**config.mk**
```make
export PLATFORM = ihp-sg13g2
export DESIGN_NAME = add_result_stage_flat
export DESIGN_NICKNAME = d
export VERILOG_FILES = /design/src/rtl/add_result_if.sv /design/src/rtl/add_result_stage.sv /design/src/flat_wrapper.sv
export SDC_FILE = /design/constraint.sdc
export NUM_CORES = 1
export LEC_CHECK = 0
export ABC_AREA = 0
export BUFFER_PORTS_ARGS = -buffer_cell sg13g2_buf_2
export CAP_MARGIN = 20
export CELL_PAD_IN_SITES_DETAIL_PLACEMENT = 1
export CELL_PAD_IN_SITES_GLOBAL_PLACEMENT = 1
export CORE_UTILIZATION = 40
export DETAILED_ROUTE_END_ITERATION = 12
export PLACE_DENSITY = 0.76
export SETUP_SLACK_MARGIN = 0.05
export SLEW_MARGIN = 10
export SYNTH_ARGS = -nofsm -noshare
export SYNTH_HDL_FRONTEND = slang
export SYNTH_SLANG_ARGS = --single-unit
```
**constraint.sdc**
```tcl
create_clock -name clk -period 1.05 [get_ports clk]
set_input_delay 0.21 -clock clk [delete_from_list [all_inputs] [get_ports clk]]
set_output_delay 0.21 -clock clk [all_outputs]
set_load 0.02 [all_outputs]
```
**src/rtl/add_result_if.sv**
```systemverilog
// Handshake bundle between the carry-select adder, the result stage and its consumer.
// The master side drives the adder results and out_ready; the slave side is the result stage.
interface add_result_if #(parameter int WIDTH = 32);
  logic             in_valid;
  logic             in_ready;
  logic [WIDTH-1:0] in_sum;
  logic             in_cout;
  logic             in_ovf;
  logic             in_a_msb;
  logic             sat_en;
  logic             out_valid;
  logic             out_ready;
  logic [WIDTH-1:0] out_data;
  logic             out_cout;
  logic             out_ovf;
  logic             out_sat;

  modport master (
    output in_valid, in_sum, in_cout, in_ovf, in_a_msb, sat_en, out_ready,
    input  in_ready, out_valid, out_data, out_cout, out_ovf, out_sat
  );

  modport slave (
    input  in_valid, in_sum, in_cout, in_ovf, in_a_msb, sat_en, out_ready,
    output in_ready, out_valid, out_data, out_cout, out_ovf, out_sat
  );
endinterface

```
**src/rtl/add_result_stage.sv**
```systemverilog
// Registered output stage for the 32-bit adder: optional saturation at capture, 2-entry skid
// buffer with valid/ready on both sides, and a saturating overflow event counter.
module add_result_stage #(
  parameter int WIDTH     = 32,
  parameter int CNT_WIDTH = 16
) (
  input  logic                 clk,
  input  logic                 rst,
  add_result_if.slave          bus,
  input  logic                 cnt_clr,
  output logic [CNT_WIDTH-1:0] ovf_count
);

  typedef struct packed {
    logic [WIDTH-1:0] data;
    logic             cout;
    logic             ovf;
    logic             sat;
  } entry_t;

  typedef enum logic [1:0] {EMPTY, ONE, TWO} state_e;

  state_e               state_q, state_d;
  entry_t               head_q, head_d;
  entry_t               skid_q, skid_d;
  entry_t               cap;
  logic                 in_ready_q, in_ready_d;
  logic                 out_valid_q, out_valid_d;
  logic [CNT_WIDTH-1:0] cnt_q, cnt_d;
  logic                 accept, emit;

  assign accept = bus.in_valid && in_ready_q;
  assign emit   = out_valid_q && bus.out_ready;

  // Clamp direction follows operand A's sign; the raw flags are always kept.
  always_comb begin
    cap.data = bus.in_sum;
    cap.cout = bus.in_cout;
    cap.ovf  = bus.in_ovf;
    cap.sat  = 1'b0;
    if (bus.in_ovf && bus.sat_en) begin
      cap.sat  = 1'b1;
      cap.data = bus.in_a_msb ? {1'b1, {(WIDTH-1){1'b0}}} : {1'b0, {(WIDTH-1){1'b1}}};
    end
  end

  always_comb begin
    state_d = state_q;
    head_d  = head_q;
    skid_d  = skid_q;
    case (state_q)
      EMPTY: if (accept) begin
        head_d  = cap;
        state_d = ONE;
      end
      ONE: begin
        if (accept && emit) begin
          head_d = cap;
        end else if (accept) begin
          skid_d  = cap;
          state_d = TWO;
        end else if (emit) begin
          state_d = EMPTY;
        end
      end
      TWO: if (emit) begin
        head_d  = skid_q;
        state_d = ONE;
      end
      default: state_d = EMPTY;
    endcase
    // Ready/valid are registered from the next state so out_ready never reaches in_ready combinationally.
    in_ready_d  = (state_d != TWO);
    out_valid_d = (state_d != EMPTY);
  end

  always_comb begin
    cnt_d = cnt_q;
    if (cnt_clr)
      cnt_d = (accept && bus.in_ovf) ? CNT_WIDTH'(1) : '0;
    else if (accept && bus.in_ovf && cnt_q != '1)
      cnt_d = cnt_q + CNT_WIDTH'(1);
  end

  always_ff @(posedge clk) begin
    if (rst) begin
      state_q     <= EMPTY;
      head_q      <= '0;
      skid_q      <= '0;
      in_ready_q  <= 1'b1;
      out_valid_q <= 1'b0;
      cnt_q       <= '0;
    end else begin
      state_q     <= state_d;
      head_q      <= head_d;
      skid_q      <= skid_d;
      in_ready_q  <= in_ready_d;
      out_valid_q <= out_valid_d;
      cnt_q       <= cnt_d;
    end
  end

  assign bus.in_ready  = in_ready_q;
  assign bus.out_valid = out_valid_q;
  assign bus.out_data  = head_q.data;
  assign bus.out_cout  = head_q.cout;
  assign bus.out_ovf   = head_q.ovf;
  assign bus.out_sat   = head_q.sat;
  assign ovf_count     = cnt_q;

endmodule

```
**src/flat_wrapper.sv**
```systemverilog
// flat-port wrapper written by rule: the top's interface ports become plain ports
module add_result_stage_flat 
#(
  parameter int WIDTH     = 32,
  parameter int CNT_WIDTH = 16
)
  (clk, rst, cnt_clr, ovf_count, bus_in_valid, bus_in_sum, bus_in_cout, bus_in_ovf, bus_in_a_msb, bus_sat_en, bus_out_ready, bus_in_ready, bus_out_valid, bus_out_data, bus_out_cout, bus_out_ovf, bus_out_sat);
  add_result_if #(.WIDTH(WIDTH)) bus_i ();
  input  logic clk;
  input  logic rst;
  input  logic cnt_clr;
  output logic [CNT_WIDTH-1:0] ovf_count;
  input wire logic [$bits(bus_i.in_valid)-1:0] bus_in_valid;
  input wire logic [$bits(bus_i.in_sum)-1:0] bus_in_sum;
  input wire logic [$bits(bus_i.in_cout)-1:0] bus_in_cout;
  input wire logic [$bits(bus_i.in_ovf)-1:0] bus_in_ovf;
  input wire logic [$bits(bus_i.in_a_msb)-1:0] bus_in_a_msb;
  input wire logic [$bits(bus_i.sat_en)-1:0] bus_sat_en;
  input wire logic [$bits(bus_i.out_ready)-1:0] bus_out_ready;
  output wire logic [$bits(bus_i.in_ready)-1:0] bus_in_ready;
  output wire logic [$bits(bus_i.out_valid)-1:0] bus_out_valid;
  output wire logic [$bits(bus_i.out_data)-1:0] bus_out_data;
  output wire logic [$bits(bus_i.out_cout)-1:0] bus_out_cout;
  output wire logic [$bits(bus_i.out_ovf)-1:0] bus_out_ovf;
  output wire logic [$bits(bus_i.out_sat)-1:0] bus_out_sat;
  assign bus_i.in_valid = bus_in_valid;
  assign bus_i.in_sum = bus_in_sum;
  assign bus_i.in_cout = bus_in_cout;
  assign bus_i.in_ovf = bus_in_ovf;
  assign bus_i.in_a_msb = bus_in_a_msb;
  assign bus_i.sat_en = bus_sat_en;
  assign bus_i.out_ready = bus_out_ready;
  assign bus_in_ready = bus_i.in_ready;
  assign bus_out_valid = bus_i.out_valid;
  assign bus_out_data = bus_i.out_data;
  assign bus_out_cout = bus_i.out_cout;
  assign bus_out_ovf = bus_i.out_ovf;
  assign bus_out_sat = bus_i.out_sat;
  add_result_stage #(.WIDTH(WIDTH), .CNT_WIDTH(CNT_WIDTH)) u_core (.clk(clk), .rst(rst), .bus(bus_i), .cnt_clr(cnt_clr), .ovf_count(ovf_count));
endmodule
```
**ihp-sg13g2_excerpts/config.mk**
```make
# Excerpt of ihp-sg13g2/config.mk
# A value set with ?= is a default, which the design's own settings replace.
export DONT_USE_CELLS += \
sg13g2_lgcp_1 \
sg13g2_sighold \
sg13g2_slgcp_1 \
sg13g2_dfrbp_2
export IO_PLACER_V ?= Metal2
export IO_PLACER_H ?= Metal3
export CORE_MARGIN ?= 17.5
export PLACE_DENSITY ?= 0.65
export MIN_ROUTING_LAYER    ?= Metal2
export MAX_ROUTING_LAYER    ?= Metal5
```
**ihp-sg13g2_excerpts/tech.lef**
```lef
# Excerpt of ihp-sg13g2/lef/sg13g2_tech.lef
LAYER Metal2
  TYPE ROUTING ;
  DIRECTION VERTICAL ;
  PITCH 0.48 ;
  WIDTH 0.20 ;
END Metal2
LAYER Metal3
  TYPE ROUTING ;
  DIRECTION HORIZONTAL ;
  PITCH 0.42 ;
  WIDTH 0.20 ;
END Metal3
LAYER Metal4
  TYPE ROUTING ;
  DIRECTION VERTICAL ;
  PITCH 0.48 ;
  WIDTH 0.20 ;
END Metal4
LAYER Metal5
  TYPE ROUTING ;
  DIRECTION HORIZONTAL ;
  PITCH 0.42 ;
  WIDTH 0.20 ;
END Metal5
# Excerpt of ihp-sg13g2/lef/sg13g2_stdcell.lef
SITE CoreSite
  CLASS CORE ;
  SIZE 0.48 BY 3.78 ;
END CoreSite
```
**ihp-sg13g2_excerpts/setRC.tcl**
```tcl
# Excerpt of ihp-sg13g2/setRC.tcl
# Resistance in kohm and capacitance in pF, per um of wire. Final timing uses extracted values instead.
set_layer_rc -layer Metal2 -resistance 2.53519E-03 -capacitance 1.69121E-04
set_layer_rc -layer Metal3 -resistance 1.54329E-03 -capacitance 1.82832E-04
set_layer_rc -layer Metal4 -resistance 6.31424E-04 -capacitance 1.66454E-04
set_layer_rc -layer Metal5 -resistance 6.84051E-04 -capacitance 8.57431E-05
set_wire_rc -signal -resistance 2.07259E-03 -capacitance 1.73072E-04
set_wire_rc -clock -resistance 2.48603E-03 -capacitance 1.44812E-04
```
**ihp-sg13g2_excerpts/cells.lib**
```liberty
/* Parts of the Liberty data used for synthesis and timing (excerpt, values as in the source).
   Cells: for some kinds of gate, the type with the most instances after synthesis (run 1). Some
   cells of the worst setup path after layout (run 1) are included. Delay tables are given for some
   arcs of that path, cut to the rows and columns near its slews and loads. Everything else is left
   out. */
/* ihp-sg13g2/lib/sg13g2_stdcell_typ_1p20V_25C.lib */
library (sg13g2_stdcell_typ_1p20V_25C) {
  delay_model : table_lookup;
  capacitive_load_unit (1,pf);
  leakage_power_unit : "1pW";
  time_unit : "1ns";
  voltage_unit : "1V";
  nom_temperature : 25;
  nom_voltage : 1.2;
  operating_conditions (sg13g2_stdcell_typ_1p20V_25C) {
    process : 1;
    temperature : 25;
    voltage : 1.2;
  }
  lu_table_template (TIMING_DELAY_7x7ds1) {
    variable_1 : input_net_transition;
    variable_2 : total_output_net_capacitance;
  }
  cell (sg13g2_a21oi_1) {
    area : 9.072;
    cell_leakage_power : 114.477;
    pin (Y) {
      direction : "output";
      function : "!((A1*A2)+B1)";
    }
    pin (A1) {
      direction : "input";
      capacitance : 0.00301392;
      rise_capacitance : 0.00298592;
      fall_capacitance : 0.00304192;
    }
    pin (A2) {
      direction : "input";
      capacitance : 0.00304949;
      rise_capacitance : 0.00309582;
      fall_capacitance : 0.00300316;
    }
    pin (B1) {
      direction : "input";
      capacitance : 0.00287829;
      rise_capacitance : 0.0029488;
      fall_capacitance : 0.00280779;
    }
  }
  cell (sg13g2_buf_1) {
    area : 7.2576;
    pin (X) {
      direction : "output";
      function : "A";
      timing () {
        related_pin : "A";
        timing_sense : positive_unate;
        timing_type : combinational;
        cell_rise (TIMING_DELAY_7x7ds1) {
          index_1 ("0.0186, 0.0966");
          index_2 ("0.001, 0.0234, 0.039");
          values ( \
            "0.0497009, 0.115315, 0.158891", \
            "0.0829743, 0.149228, 0.192875" \
          );
        }
      }
    }
    pin (A) {
      direction : "input";
      capacitance : 0.00226339;
      rise_capacitance : 0.00229273;
      fall_capacitance : 0.00223405;
    }
  }
  cell (sg13g2_dfrbpq_1) {
    area : 48.9888;
    cell_leakage_power : 510.516;
    pin (Q) {
      direction : "output";
      function : "IQ";
    }
    pin (CLK) {
      direction : "input";
      capacitance : 0.00276968;
      rise_capacitance : 0.00296935;
      fall_capacitance : 0.00253673;
    }
    pin (D) {
      direction : "input";
      capacitance : 0.00141962;
      rise_capacitance : 0.00140953;
      fall_capacitance : 0.00142972;
    }
    pin (RESET_B) {
      direction : "input";
      capacitance : 0.00508666;
      rise_capacitance : 0.00509659;
      fall_capacitance : 0.00507838;
    }
    ff (IQ,IQN) {
      clear : "RESET_B'";
      clocked_on : "CLK";
      next_state : "D";
    }
  }
  cell (sg13g2_dfrbpq_2) {
    area : 50.8032;
    pin (Q) {
      direction : "output";
      function : "IQ";
      timing () {
        related_pin : "CLK";
        timing_sense : non_unate;
        timing_type : rising_edge;
        cell_fall (TIMING_DELAY_7x7ds1) {
          index_1 ("0.0186, 0.0966, 0.174");
          index_2 ("0.001, 0.0468");
          values ( \
            "0.166796, 0.229169", \
            "0.204373, 0.266674", \
            "0.229688, 0.291984" \
          );
        }
      }
    }
    pin (CLK) {
      direction : "input";
      capacitance : 0.00277906;
      rise_capacitance : 0.00297907;
      fall_capacitance : 0.00254571;
    }
    pin (D) {
      direction : "input";
      capacitance : 0.00142328;
      rise_capacitance : 0.00141333;
      fall_capacitance : 0.00143324;
    }
    pin (RESET_B) {
      direction : "input";
      capacitance : 0.00513072;
      rise_capacitance : 0.00514108;
      fall_capacitance : 0.00512209;
    }
    ff (IQ,IQN) {
      clear : "RESET_B'";
      clocked_on : "CLK";
      next_state : "D";
    }
  }
  cell (sg13g2_nand2_1) {
    area : 7.2576;
    cell_leakage_power : 81.2456;
    pin (Y) {
      direction : "output";
      function : "!(A*B)";
    }
    pin (A) {
      direction : "input";
      capacitance : 0.00288593;
      rise_capacitance : 0.00292764;
      fall_capacitance : 0.00284422;
    }
    pin (B) {
      direction : "input";
      capacitance : 0.00297812;
      rise_capacitance : 0.00309603;
      fall_capacitance : 0.0028602;
    }
  }
  cell (sg13g2_nand3b_1) {
    area : 12.7008;
    pin (Y) {
      direction : "output";
      function : "!(!A_N*B*C)";
      timing () {
        related_pin : "A_N";
        timing_sense : positive_unate;
        timing_type : combinational;
        cell_fall (TIMING_DELAY_7x7ds1) {
          index_1 ("0.0186, 0.0966");
          index_2 ("0.001, 0.0234, 0.039");
          values ( \
            "0.0761481, 0.214057, 0.307378", \
            "0.107709, 0.245637, 0.339225" \
          );
        }
      }
    }
    pin (A_N) {
      direction : "input";
      capacitance : 0.00222256;
      rise_capacitance : 0.00225252;
      fall_capacitance : 0.00219259;
    }
    pin (B) {
      direction : "input";
      capacitance : 0.00297309;
      rise_capacitance : 0.00307879;
      fall_capacitance : 0.00286738;
    }
    pin (C) {
      direction : "input";
      capacitance : 0.00298984;
      rise_capacitance : 0.00311115;
      fall_capacitance : 0.00286853;
    }
  }
  cell (sg13g2_nor3_1) {
    area : 9.072;
    cell_leakage_power : 95.0841;
    pin (Y) {
      direction : "output";
      function : "!(A+B+C)";
    }
    pin (A) {
      direction : "input";
      capacitance : 0.00301098;
      rise_capacitance : 0.00297013;
      fall_capacitance : 0.00305182;
    }
    pin (B) {
      direction : "input";
      capacitance : 0.00302226;
      rise_capacitance : 0.00301265;
      fall_capacitance : 0.00303188;
    }
    pin (C) {
      direction : "input";
      capacitance : 0.00289876;
      rise_capacitance : 0.00297618;
      fall_capacitance : 0.00282134;
    }
  }
  cell (sg13g2_o21ai_1) {
    area : 9.072;
    pin (Y) {
      direction : "output";
      function : "!((A1+A2)*B1)";
      timing () {
        related_pin : "A1";
        timing_sense : negative_unate;
        timing_type : combinational;
        cell_rise (TIMING_DELAY_7x7ds1) {
          index_1 ("0.0186, 0.0966");
          index_2 ("0.001, 0.0234, 0.039");
          values ( \
            "0.0668415, 0.223627, 0.330984", \
            "0.0953483, 0.256032, 0.363672" \
          );
        }
      }
    }
    pin (A1) {
      direction : "input";
      capacitance : 0.00337155;
      rise_capacitance : 0.00346418;
      fall_capacitance : 0.00327892;
    }
    pin (A2) {
      direction : "input";
      capacitance : 0.0033406;
      rise_capacitance : 0.00352754;
      fall_capacitance : 0.00315366;
    }
    pin (B1) {
      direction : "input";
      capacitance : 0.00320963;
      rise_capacitance : 0.00329962;
      fall_capacitance : 0.00311964;
    }
  }
}
```
==> Cells and area after synthesis (run 1), for the excerpt's cell types <==
{ "synth_cell_usage": {"columns": ["lib_cell", "n", "area_um2"], "rows": [
  ["nor3_1", 108, 979.8],
  ["dfrbpq_1", 90, 4409.0],
  ["a21oi_1", 76, 689.5],
  ["nand2_1", 47, 341.1],
  ["buf_1", 29, 210.5],
  ["o21ai_1", 5, 45.4],
  ["nand3b_1", 1, 12.7],
  ["types not in the excerpt (23)", 184, 2161.0],
  ["all cells", 540, 8848.8]
]} }

==> Slew, load and delay along the final worst setup path (run 1) <==
Loads are pin plus wire capacitance. Wire resistance can move a delay away from a plain table lookup.
{ "layout_launch": {"path_type": "flip-flop to flip-flop", "launch_clock_arrival_ns": 0.2996} }
{ "layout_path_arcs": {"columns": ["lib_cell", "arc", "edge_in_out", "input_wire_delay_ns", "input_slew_ns", "fanout", "load_pF", "cell_delay_ns"], "rows": [
  ["dfrbpq_2", "CLK -> Q", "rise -> fall", 0.0000, 0.0295, 4, 0.0192, 0.1967],
  ["nand3b_1", "A_N -> Y", "fall -> fall", 0.0002, 0.0420, 4, 0.0185, 0.1929],
  ["buf_1", "A -> X", "fall -> fall", 0.0003, 0.1740, 1, 0.0072, 0.1216],
  ["a21oi_2", "A1 -> Y", "fall -> rise", 0.0000, 0.0362, 2, 0.0246, 0.1192],
  ["buf_8", "A -> X", "rise -> rise", 0.0003, 0.1307, 6, 0.0730, 0.1324],
  ["buf_1", "A -> X", "rise -> rise", 0.0003, 0.0516, 1, 0.0098, 0.0895],
  ["o21ai_1", "A2 -> Y", "rise -> fall", 0.0002, 0.0490, 1, 0.0108, 0.0918],
  ["o21ai_1", "A1 -> Y", "fall -> rise", 0.0002, 0.0823, 1, 0.0049, 0.1179]
]} }
{ "layout_path_end": {"arrival_ns": 1.3631, "t_required_ns": 1.2178, "slack_ns": -0.1453} }

==> impl_metrics.json, run 1 <==
{
  "status": "complete, but fails checks",
  "violations": "fanout limit, setup timing",
  "power_uw": 10990,
  "critPathCaptureType": "flop",
  "fin_cells": 894,
  "r2r_cells": 7,
  "syn_area_sq_um": 8849,
  "grt_pass1_wl_um": 38450,
  "antenna_cells": 0,
  "mostFrequentLayoutCells": "135 x buf_2, 113 x buf_1, 90 x tiehi",
  "max_slew_margin_pct": 87.60,
  "drv_slew": 0,
  "placed_area_sq_um": 11420,
  "die_w_um": 183.7,
  "wl_per_cell_um": 30.57,
  "whs_path_depth": 3,
  "min_period_over_period_pct": 113.8,
  "path_clk_slew_ns": 0.03,
  "nets": 922,
  "drt_iter0_markers": 406,
  "maxCapViolCount": 0,
  "whs_endpoint": "u_core.skid_q[2]",
  "synth_area_per_cell_sq_um": 16.39,
  "max_stage_delay_ns": 0.20,
  "final_common_cell": "buf_2",
  "io_pins": 94,
  "setup_tns_ns": -3.867,
  "core_area_sq_um": 21300,
  "die_h_um": 183.7,
  "vias": 5553,
  "grt_overflow": 0,
  "dieArea_sq_um": 33760,
  "antenna_found_initial": 0,
  "synth_cell_type_count": 30,
  "ys_ff_latch": 90,
  "first_pass_iters": 5,
  "routed_via_density": 6.211,
  "fin_worst_skew_ns": 0.005675,
  "r2r_end": "u_core.bus.out_data[31]",
  "drv_fanout": 1,
  "max_freq_ghz": 0.8366,
  "grt_pass1_vias": 5550,
  "required_ns": 1.22,
  "wl_um": 27330,
  "drive_gt1_share_pct": 31.77,
  "htreeDepth": 4,
  "hold_buffers": 0,
  "clkSinkCount": 90,
  "synth_area_leaders": "dfrbpq_1 50%, nor3_1 11%, a21oi_1 7.8%, a221oi_1 6.1%, or3_1 4.9%",
  "synthToLayoutAreaGrowth_pct": 51.30,
  "yosysTopAreaCell": "dfrbpq_1",
  "initial_utilization_pct": 41.53,
  "rsz0062_at_grt": "true",
  "hpwl_um": 17890,
  "hold_viol": 0,
  "yosysWarnings": 1,
  "postRouteAntennaNets": 0,
  "insertion_delay_ns": 0.30,
  "critPathKind": "reg2reg",
  "dp_cells": 826,
  "period_needed_ns": 1.195,
  "hold_class": "in2reg",
  "tightest_slew_ns": 0.3110,
  "p_per_area_nw_per_um2": 821.0,
  "taps": 0,
  "min_from": "bus_in_cout",
  "path_max_fanout": 6,
  "setup_viol": 67,
  "grt_usage_pct": 9.965,
  "rrSetupSlack_ns": -0.15,
  "clock_path_buffers": 2,
  "drc": 0,
  "rows": 38,
  "final_area_sq_um": 13390,
  "cts_buffers": 17,
  "cts_root_buf": "buf_8",
  "cp-start-kind": "flop",
  "irDropWorstVdd_uv": 23190,
  "yosysTopAreaCellShare_pct": 49.83,
  "ys_seq_area_share_pct": 49.83,
  "slowest_stage": "dfrbpq_2",
  "synth_cells": 540,
  "reg2reg_from": "u_core.state_q[1]",
  "portBuffers": 93,
  "grt_max_degree": 17,
  "cts_tree": "built",
  "crit_arrival_ns": 1.36,
  "p_leak_uw": 0.4926,
  "worst_slack_ns": -0.1453,
  "cp_cell_sequence": "nand3b_1, buf_1, a21oi_2, buf_8, buf_1, o21ai_1, o21ai_1",
  "globalplace.congestion": 0.4935
}
routing by layer:
layer | vias to the layer above | global-route usage (%) | wire [um]
Metal1 | 2664 | - | -
Metal2 | 2674 | 26.80 | 15390
Metal3 | 213 | 14.25 | 10630
Metal4 | 2 | 0.2258 | 1300
Metal5 | - | 0 | 1
layout make-up:
| class | instances | area [sq um] |
|---|---|---|
| flip-flops and latches | 90 | 4427 |
| clock buffers | 26 | 814.7 |
| fillers | 1443 | 7916 |
| repair buffers | 291 | 3210 |
| tie cells | 90 | 653.2 |
| inverters | 8 | 45.36 |
| clock inverters | 6 | 32.66 |
| multi-input cells | 383 | 4206 |
cell families after synthesis:
kind of cell / after synthesis / share of synthesized area, %
other: 1 / 0.08202
DFF: 90 / 49.83
buffers and inverters: 66 / 6.848
and+or+nand+nor: 257 / 27.41
muxes: 5 / 1.025
AOI/OAI and AO/OA: 121 / 14.80
state kept, by name, indices dropped and copies added, names as in the netlist:
name / cells
u_core.skid_q: 35
u_core.ovf_count: 16
u_core.bus.out_ovf: 1
u_core.bus.out_sat: 1
u_core.bus.out_cout: 1
u_core.bus.in_ready: 1
u_core.state_q: 2
u_core.bus.out_valid: 1
u_core.bus.out_data: 32
synthesized netlist by cell type:
cell type  instances
nor3_1           108
dfrbpq_1          90
a21oi_1           76
nand2_1           47
a221oi_1          37
or3_1             34
buf_1             29
buf_2             20
nor2_1            15
nand3_1           11
and2_1             8
inv_1              8
buf_4              7
nand4_1            7
and3_1             6
nor2b_1            6
mux2_1             5
o21ai_1            5
and4_1             4
a21o_1             3
nand2b_1           3
or2_1              3
buf_16             1
buf_8              1
nand2_2            1
nand3b_1           1
nor3_2             1
nor4_1             1
nor4_2             1
tiehi              1
critical path: cells and delay by family (launching register included):
kind / cells / cell delay [ns]
AND/OR/NAND/NOR: 1 / 0.19
flip-flops: 1 / 0.20
buffers and inverters: 3 / 0.34
AO/OA/AOI/OAI: 3 / 0.33
metrics by stage:
stage / setup WS (ns) / hold WS [ns] / utilization (%)
after floorplan: 0.01705 / 0.2782 / -
after global placement: -0.1314 / 0.2865 / 53.53
after detailed placement: -0.2666 / 0.2951 / 53.59
after CTS: -0.06872 / 0.07879 / 60.37
after global routing: -0.2172 / 0.07595 / 62.84
final: -0.1453 / 0.09002 / 62.84
worst max path at each step:
stage	start	to	slack, ns
detailed placement	bus_in_valid	u_core.skid_q[4]	-0.27
global placement	bus_in_valid	u_core.bus.out_data[7]	-0.13
CTS	u_core.state_q[1]	u_core.bus.out_data[12]	-0.07
floorplan	u_core.ovf_count[0]	u_core.ovf_count[10]	0.02
finish	u_core.state_q[1]	u_core.bus.out_data[31]	-0.15
global route	u_core.state_q[1]	u_core.bus.out_data[29]	-0.22
power by group:
part           internal (uW)  switching [uW]  total (uW)
sequential              5120             157        5280
clock                   2400            1180        3580
combinational           1040            1090        2130
what timing repair did:
item,CTS,global route
cloned,0,0
setup buffers,18,23
endpoints found under the setup margin,81,95
resized for setup,62,79
pin swaps,35,76
No activity file was read; power rests on OpenSTA's default activity.
==> run 2, diff against run 1 <==
PLACE_DENSITY = 0.73   (was 0.76)
SLEW_MARGIN = unset   (was 10)
clock period = 1.3 ns   (was 1.05 ns; I/O delays follow)
==> impl_metrics.json, run 2 (same netlist as run 1, synthesis figures left out) <==
{
  "place_ws_ns": -0.01795,
  "startpoint": "u_core.bus.in_ready",
  "largest_register": "u_core.skid_q",
  "path_max_fanout": 8,
  "routed_via_density": 5.922,
  "insertion_delay_ns": 0.30,
  "hold_class": "in2reg",
  "critPathCaptureType": "flop",
  "max_freq_ghz": 0.8579,
  "r2r_cells": 6,
  "endpoint": "u_core.bus.out_data[17]",
  "first_pass_iters": 4,
  "postRouteAntennaNets": 0,
  "fillCellCount": 1478,
  "io_pins": 94,
  "drv_slew": 0,
  "grt_pass1_vias": 4943,
  "irDropWorstVdd_uv": 7320,
  "wl_um": 21080,
  "antenna_found_initial": 0,
  "largest_reg_flops": 35,
  "p_per_area_nw_per_um2": 709.6,
  "grt_usage_pct": 8.579,
  "period_needed_ns": 1.166,
  "wl_per_cell_um": 26.55,
  "core_area_sq_um": 21300,
  "required_ns": 1.45,
  "cts_buffers": 17,
  "critPathKind": "reg2reg",
  "status": "complete, but fails checks",
  "synthToLayoutAreaGrowth_pct": 30.04,
  "min_period_over_period_pct": 89.67,
  "grt_pass1_wl_um": 33250,
  "final_common_cell": "buf_2",
  "antenna_cells": 0,
  "p_leak_uw": 0.5999,
  "mostFrequentLayoutCells": "123 x buf_2, 107 x nor3_1, 90 x tiehi",
  "vias": 4702,
  "fin_worst_skew_ns": 0.004896,
  "wl_metal3_um": 9126,
  "maxCapViolCount": 0,
  "die_w_um": 183.7,
  "die_h_um": 183.7,
  "multiInputGateArea_sq_um": 3839,
  "hold_viol": 0,
  "finish.utilization_pct": 54.01,
  "portBuffers": 93,
  "dr_wl_metal4_um": 189,
  "worst_slack_ns": 0.1343,
  "grt_overflow": 0,
  "rsz0062_at_grt": "false",
  "setup_tns_ns": 0,
  "initial_utilization_pct": 41.53,
  "cp-start-kind": "flop",
  "dieArea_sq_um": 33760,
  "cts_tree": "built",
  "seq_area_sq_um": 4411,
  "hold_buffers": 0,
  "drc": 0,
  "rrSetupSlack_ns": 0.13,
  "violations": "fanout limit",
  "clock_path_buffers": 2,
  "tightest_slew_ns": 0.2595,
  "drt_iter0_markers": 268,
  "whs_path_depth": 3,
  "cts_root_buf": "buf_8",
  "taps": 0,
  "hpwl_um": 16720,
  "r2r_end": "u_core.bus.out_data[17]",
  "final_area_sq_um": 11510,
  "crit_arrival_ns": 1.32,
  "htreeDepth": 4,
  "rows": 38,
  "nets": 831,
  "setup_viol": 0,
  "placed_area_sq_um": 10620,
  "drive_gt1_share_pct": 20.03,
  "path_clk_slew_ns": 0.03,
  "reg2reg_from": "u_core.bus.in_ready",
  "drv_fanout": 1,
  "metal2_length_um": 11760,
  "max_slew_margin_pct": 89.65,
  "grt_max_degree": 17,
  "globalplace.congestion": 0.5174,
  "clkSinkCount": 90
}
-- run 2: cell types whose count changed in the layout (fill, tap and decap cells not counted), moves of 12 or more --
cell,change
buf_8,-31
nor3_1,+24
a21oi_2,-24
nor3_2,-24
a21oi_1,+24
buf_2,-12
buf_1,-49
-- run 2: what timing repair did --
item                       4_1_cts  5_1_grt
gates resized for setup          1        8
setup buffers                    0       10
setup endpoints to repair        1       56
cloned                           0        0
pin swaps                        0        5
-- run 2: worst min path at each step --
stage,start,to,slack [ns]
finish,bus_in_cout,u_core.skid_q[2],0.15
global route,bus_in_cout,u_core.skid_q[2],0.13
CTS,bus_in_cout,u_core.skid_q[2],0.13
detailed placement,u_core.skid_q[0],u_core.skid_q[0],0.29
global placement,u_core.skid_q[33],u_core.skid_q[33],0.29
floorplan,u_core.skid_q[2],u_core.skid_q[2],0.28
-- run 2: critical path: stages (launching register included) --
cell	delay, ns
dfrbpq_2	0.22
nand3b_1	0.17
a21oi_1	0.14
buf_2	0.18
buf_2	0.15
nor3_1	0.06
nor3_1	0.10
-- run 2: where the power goes --
| group | switching (uW) | internal [uW] |
|---|---|---|
| sequential | 112 | 4140 |
| clock | 876 | 1850 |
| combinational | 707 | 480 |
| total | 1700 | 6470 |
-- run 2: area by class of cell --
class                           instances  area share [%]
Clock buffer                           17           6.512
Multi-Input combinational cell        383           33.36
Sequential cell                        90           38.33
Timing Repair Buffer                  200           15.45
Tie cell                               90           5.676
Inverter                                8          0.3784
Clock inverter                          6          0.2838
-- run 2: per-stage QoR --
stage	total power [uW]	cells	hold WS, ns
finish	8166	794	0.1497
global placement	5418	760	0.2881
global route	8486	794	0.1343
CTS	8228	784	0.1341
detailed placement	5463	761	0.2929
floorplan	4981	629	0.2782
-- run 2: per-layer routing --
layer   up-vias  track usage, %  part of all wire, %
Metal1     2463               -                    -
Metal2     2186           22.17                   56
Metal3       51           13.12                   43
Metal4        2               0                 0.90
Metal5        -               0               0.0095
